<file path="config.mk">
export PLATFORM = ihp-sg13g2
export DESIGN_NAME = serial_word_comparator
export DESIGN_NICKNAME = d
export VERILOG_FILES = /design/src/rtl/serial_cmp_pkg.sv /design/src/rtl/serial_bit_counter.sv /design/src/rtl/serial_word_comparator.sv
export SDC_FILE = /design/constraint.sdc
export NUM_CORES = 1
export LEC_CHECK = 0
export BUFFER_PORTS_ARGS = -buffer_cell sg13g2_buf_4
export CORE_AREA = 20 20 83 86
export CTS_CLUSTER_SIZE = 5
export DETAILED_ROUTE_END_ITERATION = 6
export DIE_AREA = 0 0 103 106
export PLACE_DENSITY = 0.48
export SYNTH_ARGS = -nofsm -noshare
export SYNTH_HDL_FRONTEND = slang
export SYNTH_HIERARCHICAL = 1
export SYNTH_SLANG_ARGS = --single-unit
</file>
<file path="constraint.sdc">
create_clock -name clk -period 1.1 [get_ports clk]
set_input_delay 0.11 -clock clk [delete_from_list [all_inputs] [get_ports clk]]
set_output_delay 0.11 -clock clk [all_outputs]
set_load 0.01 [all_outputs]
</file>
<file path="src/rtl/serial_cmp_pkg.sv">
// -----------------------------------------------------------------------------
// serial_cmp_pkg
// Shared types and helpers for the bit-serial word comparator.
//   state_t   : controller states (IDLE, RUN)
//   result_t  : running compare result (EQ, GT, LT)
//   flags_t   : one-hot gd/ed/ld output bundle
//   decode_result() : result_t -> flags_t (exactly one flag high)
//   pick_result()   : result for a differing bit pair, optionally sign-inverted
// -----------------------------------------------------------------------------
package serial_cmp_pkg;

    typedef enum logic {
        IDLE = 1'b0,
        RUN  = 1'b1
    } state_t;

    typedef enum logic [1:0] {
        EQ = 2'd0,
        GT = 2'd1,
        LT = 2'd2
    } result_t;

    typedef struct packed {
        logic gd;
        logic ed;
        logic ld;
    } flags_t;

    function automatic flags_t decode_result(input result_t r);
        flags_t f;
        f = '{gd: 1'b0, ed: 1'b1, ld: 1'b0};
        case (r)
            GT:      f = '{gd: 1'b1, ed: 1'b0, ld: 1'b0};
            LT:      f = '{gd: 1'b0, ed: 1'b0, ld: 1'b1};
            default: f = '{gd: 1'b0, ed: 1'b1, ld: 1'b0};
        endcase
        return f;
    endfunction

    // For a differing pair, a=1 normally means a>b. On the two's-complement
    // sign bit the weight is negative, so a=1 means a<b instead.
    function automatic result_t pick_result(input logic a_bit, input logic invert);
        return (a_bit ^ invert) ? GT : LT;
    endfunction

endpackage

</file>
<file path="src/rtl/serial_bit_counter.sv">
// -----------------------------------------------------------------------------
// serial_bit_counter
// Counts accepted bit pairs within a word. Returns to zero after the last bit
// so it never wraps past WIDTH-1.
//   clk, resetBar : clock, async active-low reset
//   i_clr         : synchronous clear (new word)
//   i_en          : a bit pair is consumed this cycle
//   o_cnt         : index of the bit pair currently presented
//   o_last        : current bit pair is the final one of the word
// -----------------------------------------------------------------------------
module serial_bit_counter #(
    parameter int WIDTH = 8,
    parameter int CW    = $clog2(WIDTH)
) (
    input  logic          clk,
    input  logic          resetBar,
    input  logic          i_clr,
    input  logic          i_en,
    output logic [CW-1:0] o_cnt,
    output logic          o_last
);

    logic [CW-1:0] r_cnt;
    logic          w_last;

    assign w_last = (r_cnt == CW'(WIDTH - 1));

    always_ff @(posedge clk or negedge resetBar) begin
        if (!resetBar) begin
            r_cnt <= '0;
        end else if (i_clr || (i_en && w_last)) begin
            r_cnt <= '0;
        end else if (i_en) begin
            r_cnt <= r_cnt + CW'(1);
        end
    end

    assign o_cnt  = r_cnt;
    assign o_last = w_last;

endmodule

</file>
<file path="src/rtl/serial_word_comparator.sv">
// -----------------------------------------------------------------------------
// serial_word_comparator
// Framed bit-serial magnitude comparator for two WIDTH-bit words, with
// run-time bit order and signed/unsigned mode latched at start.
//   clk, resetBar       : clock, async active-low reset
//   start               : begin (or restart) a word; clears result
//   msbFirst            : bit order of the word, sampled on start
//   signedMode          : two's-complement compare, sampled on start
//   bitValid, a, b      : qualified serial operand bit pair
//   gd, ed, ld          : a>b, a==b, a<b (one-hot, registered)
//   busy                : word in progress
//   done                : one-cycle pulse when the final result is valid
// -----------------------------------------------------------------------------
module serial_word_comparator
    import serial_cmp_pkg::*;
#(
    parameter int WIDTH = 8
) (
    input  logic clk,
    input  logic resetBar,
    input  logic start,
    input  logic msbFirst,
    input  logic signedMode,
    input  logic bitValid,
    input  logic a,
    input  logic b,
    output logic gd,
    output logic ed,
    output logic ld,
    output logic busy,
    output logic done
);

    localparam int CW = $clog2(WIDTH);

    state_t        r_state;
    state_t        w_state_nxt;
    result_t       r_result;
    result_t       w_result_nxt;
    logic          r_msb_first;
    logic          r_signed;
    logic          r_done;

    logic [CW-1:0] w_cnt;
    logic          w_last;
    logic          w_consume;
    logic          w_first;
    flags_t        w_flags;

    // start has priority: bitValid on the start cycle is not consumed.
    assign w_consume = (r_state == RUN) && bitValid && !start;
    assign w_first   = (w_cnt == '0);

    serial_bit_counter #(
        .WIDTH (WIDTH),
        .CW    (CW)
    ) u_bit_counter (
        .clk      (clk),
        .resetBar (resetBar),
        .i_clr    (start),
        .i_en     (w_consume),
        .o_cnt    (w_cnt),
        .o_last   (w_last)
    );

    // FSM: state register
    always_ff @(posedge clk or negedge resetBar) begin
        if (!resetBar) begin
            r_state <= IDLE;
        end else begin
            r_state <= w_state_nxt;
        end
    end

    // FSM: next state
    always_comb begin
        w_state_nxt = r_state;
        if (start) begin
            w_state_nxt = RUN;
        end else if (w_consume && w_last) begin
            w_state_nxt = IDLE;
        end
    end

    // FSM: outputs
    always_comb begin
        w_flags = decode_result(r_result);
        gd      = w_flags.gd;
        ed      = w_flags.ed;
        ld      = w_flags.ld;
        busy    = (r_state == RUN);
        done    = r_done;
    end

    // Compare step. LSB-first: every differing bit overrides what came before,
    // and the last bit carries the sign. MSB-first: the first differing bit
    // wins, and only stream bit 0 carries the sign.
    always_comb begin
        w_result_nxt = r_result;
        if (a != b) begin
            if (r_msb_first) begin
                if (r_result == EQ) begin
                    w_result_nxt = pick_result(a, r_signed && w_first);
                end
            end else begin
                w_result_nxt = pick_result(a, r_signed && w_last);
            end
        end
    end

    always_ff @(posedge clk or negedge resetBar) begin
        if (!resetBar) begin
            r_result    <= EQ;
            r_msb_first <= 1'b0;
            r_signed    <= 1'b0;
            r_done      <= 1'b0;
        end else begin
            r_done <= w_consume && w_last;
            if (start) begin
                r_result    <= EQ;
                r_msb_first <= msbFirst;
                r_signed    <= signedMode;
            end else if (w_consume) begin
                r_result <= w_result_nxt;
            end
        end
    end

endmodule

</file>
# --- Word-level counts from Yosys, hierarchy flattened ---
# Index checks and enable logic that the tools add are counted.
word_totals:
  out_inout_bits: 5
  regBits: 9
op_classes:
  bitwise_logic: 2
  mux: 12
  n_reduce_logical: 14
  n_eq_ne: 5
  add_sub_neg: 1
op_table:
  columns: ["op", "n"]
  rows:
  - ["$mux W2", 7]
  - ["$reduce_bool A2 Y1", 4]
  - ["$mux W3", 2]
  - ["$pmux W3 S2", 1]
  - ["$logic_and A1 B1 Y1", 5]
  - ["$add A3 B1 Y3 const B", 1]
  - ["$eq A3 B3 Y1 const B", 1]
  - ["$logic_not A3 Y1", 1]
  - ["$ne A3 B2 Y1 const B", 1]
  - ["$reduce_and A3 Y1", 1]
  - ["$eq A2 B1 Y1 const B", 1]
  - ["$eq A2 B2 Y1 const B", 1]
  - ["$logic_not A2 Y1", 1]
  - ["$mux W1", 2]
  - ["$xor A1 B1 Y1", 2]
  - ["$logic_not A1 Y1", 1]
  - ["$logic_or A1 B1 Y1", 1]
  - ["$ne A1 B1 Y1", 1]

# --- Longest topological paths before layout ---
# Gate-level depths: netlist of the first run.
depth:
  word_depth: 9
  mapped_depth: 5
  ltp_nobuf: 5

# --- Hierarchy ---
# The synthesis of the first run kept the hierarchy.
by_module_without_submodules:
  columns: ["module", "instances", "cells_per_inst", "area_per_inst_um2"]
  rows:
  - ["serial_word_comparator", 1, 35, 598.8]
  - ["serial_bit_counter", 1, 12, 241.3]

# --- Worst setup path before layout of the first run ---
# OpenSTA, ideal clock, no wires.
synth_timing:
  kind: "flip-flop to flip-flop"
  from: "register u_bit_counter.r_cnt[0], in the netlist u_bit_counter/o_cnt[0]"
  to: "register r_result[1]"
  synth_period_minus_slack_ps: 850
  required_time_ps: 983
  path_buffers: 0
  setup_slack_ps: 250
  path_stages_with_launch: 5
  t_arrival_ps: 733
  setup_ps: 117
  path_cell_list: "dfrbpq_1 -> and3_1 -> a221oi_1 -> nor4_2 -> a21o_1"
synth_via:
  elab_cells_between_ends: 13
  cone_classes: "1 x eq/ne; 7 x mux; 2 x bitwise; 3 x reduce/logical"
synth_rtl:
  columns: ["item", "line", "text"]
  rows:
  - ["from (decl)", "serial_bit_counter.sv:23", "logic [CW-1:0] r_cnt;"]
  - ["from (signal assigned)", "serial_bit_counter.sv:34", "r_cnt <= r_cnt + CW'(1);"]
  - ["$eq A3 B3 Y1", "serial_bit_counter.sv:26", "assign w_last = (r_cnt == CW'(WIDTH - 1));"]
  - ["net w_last", "serial_word_comparator.sv:45", "logic w_last;"]
  - ["$logic_and A1 B1 Y1", "serial_word_comparator.sv:106", "w_result_nxt = pick_result(a, r_signed && w_last);"]
  - ["$xor A1 B1 Y1", "serial_cmp_pkg.sv:43", "return (a_bit ^ invert) ? GT : LT;"]
  - ["$mux W2", "serial_cmp_pkg.sv:43", null]
  - ["$mux W2", "serial_word_comparator.sv:101", "if (r_msb_first) begin"]
  - ["$mux W2", "serial_word_comparator.sv:100", "if (a != b) begin"]
  - ["$mux W2", "serial_word_comparator.sv:123", "end else if (w_consume) begin"]
  - ["$mux W2", "serial_word_comparator.sv:119", "if (start) begin"]
  - ["to (signal assigned)", "serial_word_comparator.sv:124", "r_result <= w_result_nxt;"]
  - ["to (decl)", "serial_word_comparator.sv:38", "result_t r_result;"]
# The timed path passes the listed nets, and every way through them passes these cells. The select of a mux whose other input is x is not followed.
# A chain may end at the register's enable or synchronous reset.

# --- Worst setup path after layout of the first run ---
layout_timing:
  from: "register u_bit_counter.r_cnt[1], in the netlist u_bit_counter/o_cnt[1]"
  to: "register r_result[1]"
# The elaborated chain is that of the path after synthesis.

==> flow_metrics.env, run 1 <==
export IMPL_status="finished, final reports clean"
export IMPL_clock_sinks=9
export IMPL_die_w_um=103
export IMPL_place_ws_ps=188.6
export IMPL_grt_pass1_vias=408
export IMPL_clkTransAtPathRegs_ps=60
export IMPL_p_int_mw=0.5570
export IMPL_overflow=0
export IMPL_layout_cells_non_filler=65
export IMPL_cellPowerDensity_nw_per_um2=636.7
export IMPL_p_clk_share_pct=19.2
export IMPL_slowest_delay_ps=230
export IMPL_synthToLayoutAreaGrowth_pct=26.35
export IMPL_endpoint_kind="flip-flop"
export IMPL_setup_ws_ps=165.5
export IMPL_drt_iter0_drc=11
export IMPL_initial_core_util_pct=22.26
export IMPL_wl_um=1585
export IMPL_coreArea_um2=3774
export IMPL_cts_tree="done"
export IMPL_nWellTaps=0
export IMPL_r2r_start="u_bit_counter/o_cnt[1]"
export IMPL_tns_ps=0
export IMPL_arrival_ps=980
export IMPL_dr_pass1_iters=3
export IMPL_final_min_clock_period_ps=934.5
export IMPL_fp_dieArea_um2=10920
export IMPL_final_layout_size_suffix_gt1_share_pct=29.23
export IMPL_netlist_area_leader_share_pct=52.48
export IMPL_ant_nets=0
export IMPL_critPathKind="reg2reg"
export IMPL_postPlaceCellArea_um2=1029
export IMPL_synth_mux_area_share_pct=2.160
export IMPL_die_h_um=106
export IMPL_dp_cells=61
export IMPL_cts_root_buffer="buf_2"
export IMPL_grt_max_degree=9
export IMPL_seq_power_share_pct=68.7
export IMPL_p_sw_share_pct=17.56
export IMPL_crit_family="simple AND/OR/NAND/NOR gates"
export IMPL_numCtsBuffers=3
export IMPL_power_mw=0.6758
export IMPL_min_path_type="in2reg"
export IMPL_synth_area_per_cell_um2=17.87
export IMPL_final_core_util_pct=28.13
export IMPL_synth_largest_area_cell="dfrbpq_1"
export IMPL_synth_seq_cells=9
export IMPL_gp_congestion=0.4865
export IMPL_final_period_utilization_pct=84.96
export IMPL_design_area_um2=1061
export IMPL_vias=385
export IMPL_postCtsHoldBufs=0
export IMPL_synth_comb_area_leader="simple AND/OR/NAND/NOR gates"
export IMPL_grt_pass1_wl_um=2592
export IMPL_hpwl_um=1271
export IMPL_yosys_area_share_simple_pct=26.57
export IMPL_mappedNetlistArea_um2=840.1
export IMPL_h_tree_depth=1
export IMPL_core_rowCount=16
export IMPL_numPortBuffers=12
export IMPL_fmax_ghz=1.070
export IMPL_clk_latency_ps=160
export IMPL_diodes=0
export IMPL_crit_slowest_cell="dfrbpq_1"
export IMPL_antenna_found_initial=0
export IMPL_required_ps=1150
export IMPL_cp_startpoint="u_bit_counter/o_cnt[1]"
export IMPL_whs_ps=118.8
export IMPL_tightest_slew_ps=170.2
export IMPL_cts_max_path_buffers=2
export IMPL_track_usage_pct=2.312
export IMPL_rsz0062_at_grt="false"
export IMPL_power_leakage_nw=172.3
export IMPL_crit_path_start_kind="flip-flop"
export IMPL_syn_inst=47
export IMPL_worst_path_buf_inv=0
export IMPL_cap_violations=0
export IMPL_synthTopCellsByCount="dfrbpq_1 (9), nor2_1 (7)"
export IMPL_wl_per_cell_um=24.38
export IMPL_ys_flop_type="dfrbpq_1"
export IMPL_max_slew_margin_rel_pct=93.21
export IMPL_comb_power_share_pct=12.2
export IMPL_synth_warnings=4
export IMPL_drv_fanout=0
export IMPL_crit_chain="and3_1 > a221oi_1 > nor4_2 > a21o_1"
export IMPL_synth_xor_area_share_pct=6.911
export IMPL_synth_cell_type_count=21
export IMPL_skew_ps=3.043
export IMPL_io_pins=13
export IMPL_synth_most_common_cell="dfrbpq_1"
export IMPL_cts_resized=0
export IMPL_ys_seq_area_share_pct=52.48
export IMPL_finalSetupViolCount=0
export IMPL_hold_start="msbFirst"
export IMPL_synthTopCellsByArea="dfrbpq_1 (52%), nor2_1 (6.0%), xor2_1 (5.2%)"
export IMPL_hold_viol_final=0
export IMPL_p_switching_mw=0.1186
export IMPL_ir_worst_vdd_mv=1.965
export IMPL_drc=0
export IMPL_crit_fanout=4
export IMPL_num_nets_final=74
export IMPL_cts_setup_buffers=0
export IMPL_synth_compound_area_share_pct=9.071
export IMPL_synth_fp_nets=55
export IMPL_slew_violations=0
export IMPL_vias_per_cell=5.923
-- worst min-delay path, cell delays in order --
cell and delay (ps):
buf_4 60, nand2_1 40, o21ai_1 40
-- cell type report --
class                   instances  area [um2]
clock buffers                   3       27.22
flip-flops and latches          9       440.9
inverters                       4       23.59
repair buffers                 14       188.7
multi-input cells              34       375.6
clock inverters                 1       5.443
fillers                       269        2713
-- power by group through the flow --
stage | Clock [mW] | Combinational (mW) | Sequential [mW]
after global routing | 0.152 | 0.0917 | 0.465
after floorplan | 0 | 0.0403 | 0.469
after detailed placement | 0 | 0.0828 | 0.471
after global placement | 0 | 0.0830 | 0.471
final | 0.130 | 0.0822 | 0.464
after CTS | 0.136 | 0.0835 | 0.464
-- kinds of logic after synthesis --
kind of cell           count (synthesis)
multiplexers                           1
AO/OA/AOI/OAI                          7
buffers and inverters                  4
AND/OR/NAND/NOR                       22
XOR/XNOR                               4
flip-flops                             9
-- state kept, by name, indices dropped and copies added (netlist names) --
name	count
r_result	2
u_bit_counter/o_cnt	3
done	1
busy	1
r_msb_first	1
r_signed	1
-- cells in the final DEF (no fill, tap or decap), types with 3 or more instances in the layout --
cell / n
xor2_1: 3
nor2_1: 7
o21ai_1: 3
dfrbpq_1: 9
inv_1: 4
buf_2: 3
buf_4: 12
nand2_1: 3
-- worst paths after layout --
kind                                          end  slack (ps)  cells past startpoint
setup reg to reg                      r_result[1]         170                      4
max in group asynchronous  u_bit_counter/o_cnt[2]         750                      2
hold / removal                        r_msb_first         120                      3
hold reg to reg            u_bit_counter/o_cnt[2]         350                      2
setup / recovery                      r_result[1]         170                      4
min in group asynchronous             r_result[1]         140                      1
-- routing by layer --
layer / part of all wire (%) / vias up / global-route usage (%) / wire, um
Metal1: - / 204 / - / -
Metal2: 48 / 177 / 5.655 / 754
Metal3: 51 / 4 / 3.851 / 806
Metal4: 1.5 / 0 / 0 / 24
Metal5: 0 / - / 0 / 0
(Power assumes the default switching activity.)
==> inputs of run 2 (changes only) <==
ABC_AREA = 1   (was unset)
PLACE_DENSITY = 0.5   (was 0.48)
clock period = 0.8 ns   (was 1.1 ns; I/O delays follow)
==> run 2 against run 1 <==
Net effect:
- the flow now finishes with violations (setup timing)
- hold slack lost 40 ps
- synthesized cell count grew 32%
- flip-flop and latch count is the same
- routed wire length grew 1.8%
- sequential power grew 36%
- critical endpoint unchanged
- highest routed layer unchanged
==> flow_metrics.env, run 2 <==
export IMPL_final_min_clock_period_ps=817.7
export IMPL_hpwl_um=1276
export IMPL_ant_nets=0
export IMPL_track_usage_pct=2.399
export IMPL_power_leakage_nw=165.1
export IMPL_syn_inst=62
export IMPL_synth_area_per_cell_um2=13.93
export IMPL_crit_chain="nand3_1 > inv_1 > inv_2 > a21oi_2 > nand2_2 > nand2_1 > nand3_1 > nand2_1"
export IMPL_final_period_utilization_pct=102.2
export IMPL_cts_max_path_buffers=2
export IMPL_ys_seq_area_share_pct=51.05
export IMPL_fp_dieArea_um2=10920
export IMPL_synthToLayoutAreaGrowth_pct=35.71
export IMPL_numPortBuffers=12
export IMPL_rsz0062_at_grt="true"
export IMPL_netlist_area_leader_share_pct=51.05
export IMPL_diodes=0
export IMPL_synth_fp_nets=70
export IMPL_io_pins=13
export IMPL_synthTopCellsByArea="dfrbpq_1 (51%), nand2_1 (10%), nor2_1 (7.6%)"
export IMPL_slew_violations=0
export IMPL_gp_congestion=0.4962
export IMPL_required_ps=840
export IMPL_layout_cells_non_filler=89
export IMPL_clkTransAtPathRegs_ps=60
export IMPL_dp_cells=83
export IMPL_vias_per_cell=4.831
export IMPL_cap_violations=0
export IMPL_final_cell_mix="buf_4 (12), inv_1 (11)"
export IMPL_clock_sinks=9
export IMPL_finalSetupViolCount=2
export IMPL_die_h_um=106
export IMPL_die_w_um=103
export IMPL_arrival_ps=860
export IMPL_coreArea_um2=3774
export IMPL_dr_pass1_iters=3
export IMPL_skew_ps=9.732
export IMPL_final_layout_size_suffix_gt1_share_pct=31.46
export IMPL_antenna_found_initial=0
export IMPL_cellPowerDensity_nw_per_um2=785.9
export IMPL_ir_worst_vdd_mv=4.761
export IMPL_hold_viol_final=0
export IMPL_cts_tree="done"
export IMPL_endpoint_kind="flip-flop"
export IMPL_synth_warnings=4
export IMPL_h_tree_depth=1
export IMPL_slowest_delay_ps=200
export IMPL_wl_per_cell_um=18.12
export IMPL_cp_startpoint="u_bit_counter/o_cnt[0]"
export IMPL_critPathKind="reg2reg"
export IMPL_crit_slowest_cell="dfrbpq_1"
export IMPL_grt_max_degree=9
export IMPL_grt_pass1_vias=479
export IMPL_crit_fanout=3
export IMPL_synth_most_common_cell="nand2_1"
export IMPL_synth_cell_type_count=15
export IMPL_cts_root_buffer="buf_2"
export IMPL_core_rowCount=16
export IMPL_wl_um=1613
export IMPL_tightest_slew_ps=154.1
export IMPL_nWellTaps=0
export IMPL_synth_seq_cells=9
export IMPL_synthTopCellsByCount="nand2_1 (12), inv_1 (11), dfrbpq_1 (9), nor2_1 (9), nand3_1 (6)"
export IMPL_crit_family="simple AND/OR/NAND/NOR gates"
export IMPL_layout_commonest_cell="buf_4"
export IMPL_place_ws_ps=0.6829
export IMPL_hold_start="msbFirst"
export IMPL_overflow=0
export IMPL_r2r_start="u_bit_counter/o_cnt[0]"
export IMPL_synth_largest_area_cell="dfrbpq_1"
export IMPL_drt_iter0_drc=11
export IMPL_vias=430
export IMPL_drc=0
export IMPL_fmax_ghz=1.223
export IMPL_mappedNetlistArea_um2=863.7
export IMPL_clk_latency_ps=160
export IMPL_drv_fanout=0
export IMPL_setup_ws_ps=-17.69
export IMPL_min_path_type="in2reg"
export IMPL_status="complete, but fails checks"
export IMPL_initial_core_util_pct=22.88
export IMPL_numCtsBuffers=3
export IMPL_power_mw=0.9212
export IMPL_worst_path_buf_inv=2
export IMPL_grt_pass1_wl_um=2743
export IMPL_ys_flop_type="dfrbpq_1"
export IMPL_largest_reg_flops=3
export IMPL_max_slew_margin_rel_pct=93.86
export IMPL_violations="setup timing"
export IMPL_num_nets_final=98
export IMPL_crit_path_start_kind="flip-flop"
-- run 2: kinds of logic after synthesis --
logic type	Yosys count	synth area share, %
compound gates	6	6.933
xor+xnor	1	1.681
buf+inv	13	8.613
flops	9	51.05
simple gates	33	31.72
-- run 2: area by class of cell --
type / count / area, um2
clock buffers: 3 / 27.22
multi-input cells: 40 / 364.7
inverters: 13 / 76.20
repair buffers: 23 / 257.6
flip-flops and latches: 9 / 440.9
clock inverters: 1 / 5.443
fillers: 271 / 2602
-- run 2: report_power, final --
part | switching [mW] | internal (mW)
combinational | 0.0604 | 0.0584
sequential | 0.00671 | 0.623
clock | 0.0948 | 0.0782
-- run 2: worst register-to-register path, stage delays in order (launching register included) --
cell	delay (ps)
dfrbpq_1	200
nand3_1	100
inv_1	60
inv_2	40
a21oi_2	80
nand2_2	80
nand2_1	40
nand3_1	70
nand2_1	40
-- run 2: repair_timing --
action,4_1_cts,5_1_grt
setup endpoints to repair,2,4
pin swaps,3,2
setup buffers,4,0
hold buffers,0,0
gates resized for setup,3,2
-- run 2: through the flow --
step	utilization, %	hold slack (ps)	instance area [um2]	TNS, ps
finish	31.06	78.63	1172	-26.58
global route	31.06	80.46	1172	-244.8
global placement	29.42	247.2	1110	0
CTS	31.11	73.57	1174	0
detailed placement	29.42	249.6	1110	0
floorplan	-	138.5	869.1	0
-- run 2: worst paths after layout --
kind | endpoint | slack, ps | depth (start not counted)
max | r_result[1] | -20 | 8
min | r_msb_first | 80 | 3
max reg2reg | r_result[1] | -20 | 8
min reg2reg | r_result[0] | 310 | 2
max in group asynchronous | busy | 480 | 2
min in group asynchronous | u_bit_counter/o_cnt[2] | 110 | 1
-- run 2: layer usage --
| layer | GRT usage [%] | vias to the layer above | wire (um) |
|---|---|---|---|
| Metal3 | 4.246 | 4 | 753 |
| Metal5 | 0 | - | 0 |
| Metal4 | 0 | 0 | 20 |
| Metal1 | - | 252 | - |
| Metal2 | 5.517 | 174 | 839 |
==> inputs of run 3 (changes only) <==
CTS_BUF_LIST = sg13g2_buf_8   (was unset)
PLACE_DENSITY = 0.48   (was 0.5)
clock period = 0.9 ns   (was 0.8 ns; I/O delays follow)
==> run 3 against run 2 <==
Net effect:
- the flow now finishes without violations
- routed wire length is 0.81% lower
- flip-flop and latch count stayed put
- fmax is 0.74% lower
- critical path type unchanged
- largest power group unchanged
==> flow_metrics.env, run 3 (synthesized netlist as in run 2, its figures left out) <==
export IMPL_fp_dieArea_um2=10920
export IMPL_postCtsHoldBufs=0
export IMPL_final_cell_mix="inv_1 (12), nand2_1 (12), buf_4 (12)"
export IMPL_antenna_found_initial=0
export IMPL_endpoint_kind="flip-flop"
export IMPL_tightest_slew_ps=159.7
export IMPL_min_path_type="in2reg"
export IMPL_numCtsBuffers=3
export IMPL_nWellTaps=0
export IMPL_hold_start="signedMode"
export IMPL_wl_per_cell_um=18.82
export IMPL_cellPowerDensity_nw_per_um2=870.2
export IMPL_required_ps=910
export IMPL_status="finished, final reports clean"
export IMPL_vias=426
export IMPL_ant_nets=0
export IMPL_crit_fanout=3
export IMPL_die_w_um=103
export IMPL_clkTransAtPathRegs_ps=30
export IMPL_cts_tree="done"
export IMPL_cts_max_path_buffers=2
export IMPL_crit_reg2reg_capture="r_result[0]"
export IMPL_dr_pass1_iters=4
export IMPL_critPathKind="reg2reg"
export IMPL_clock_sinks=9
export IMPL_whs_ps=126.6
export IMPL_grt_pass1_vias=425
export IMPL_drc=0
export IMPL_place_ws_ps=26.85
export IMPL_cap_violations=0
export IMPL_drt_iter0_drc=27
export IMPL_slew_violations=0
export IMPL_synthToLayoutAreaGrowth_pct=35.71
export IMPL_setup_ws_ps=76.17
export IMPL_r2r_cells=8
export IMPL_crit_path_start_kind="flip-flop"
export IMPL_diodes=0
export IMPL_grt_pass1_wl_um=2440
export IMPL_die_h_um=106
export IMPL_drv_fanout=0
export IMPL_rrSetupSlack_ps=80
export IMPL_wl_um=1600
export IMPL_overflow=0
export IMPL_initial_core_util_pct=22.88
export IMPL_numPortBuffers=12
export IMPL_hpwl_um=1307
export IMPL_grt_max_degree=9
export IMPL_clk_latency_ps=120
export IMPL_whs_endpoint="r_signed"
export IMPL_coreArea_um2=3774
export IMPL_min_path_cells=3
export IMPL_final_min_clock_period_ps=823.8
export IMPL_max_slew_margin_rel_pct=93.63
export IMPL_gp_congestion=0.5092
export IMPL_vias_per_cell=5.012
export IMPL_cts_root_buffer="buf_8"
export IMPL_num_nets_final=94
export IMPL_power_mw=1.020
export IMPL_final_core_util_pct=31.06
export IMPL_core_rowCount=16
export IMPL_power_leakage_nw=167.8
export IMPL_largest_reg_flops=3
export IMPL_r2r_start="u_bit_counter/o_cnt[2]"
export IMPL_finalSetupViolCount=0
export IMPL_skew_ps=1.889
export IMPL_final_layout_size_suffix_gt1_share_pct=27.06
export IMPL_hold_viol_final=0
export IMPL_track_usage_pct=2.177
export IMPL_ir_worst_vdd_mv=4.099
export IMPL_h_tree_depth=1
export IMPL_tns_ps=0
export IMPL_final_period_utilization_pct=91.54
export IMPL_io_pins=13
export IMPL_fmax_ghz=1.214
export IMPL_arrival_ps=830
-- run 3: cell types whose count changed in the layout (fill, tap and decap cells not counted), sizes merged --
cell,before,now
buf,26,22
-- run 3: metrics by stage --
step	instances	area, um2
after floorplan	62	863.7
after global placement	78	1067
after detailed placement	78	1067
after CTS	82	1143
after global routing	85	1172
final	85	1172
-- run 3: worst max-delay path: stages (launching register included) --
cell and delay [ps]:
dfrbpq_2 190, nand3_1 90, inv_1 40, inv_1 60, a21oi_2 100, nand2_1 80, nand2_1 50, nand3_1 70
nand2_1 40
-- run 3: what timing repair did --
action / in CTS / in global routing
setup endpoints to repair: 0 / 4
gates resized for setup: 0 / 2
setup buffers: 0 / 3
-- run 3: power by group --
group	total, mW	switching [mW]	internal, mW
clock	0.355	0.106	0.248
combinational	0.102	0.0523	0.0495
sequential	0.564	0.00561	0.558
total	1.02	0.164	0.856
-- run 3: worst max path at each step --
stage | from | end
6_report | u_bit_counter/o_cnt[2] | r_result[0]
5_1_grt | u_bit_counter/o_cnt[2] | r_result[0]
4_1_cts | u_bit_counter/o_cnt[2] | r_result[1]
3_5_place_dp | u_bit_counter/o_cnt[2] | r_result[1]
3_3_place_gp | u_bit_counter/o_cnt[2] | r_result[1]
2_1_floorplan | u_bit_counter/o_cnt[0] | r_result[0]
-- run 3: layer usage --
metal,part of all wire [%],global-route usage [%],vias up,routed length [um]
Metal5,0,0,-,0
Metal4,0.19,0,0,3
Metal3,56,4.378,2,904
Metal2,43,4.276,178,692
Metal1,-,-,246,-
-- run 3: layout make-up --
class	count	area [um2]
flip-flops and latches	9	442.7
multi-input cells	40	353.8
fillers	263	2602
clock inverters	1	5.443
inverters	13	74.39
clock buffers	3	70.76
repair buffers	19	225.0
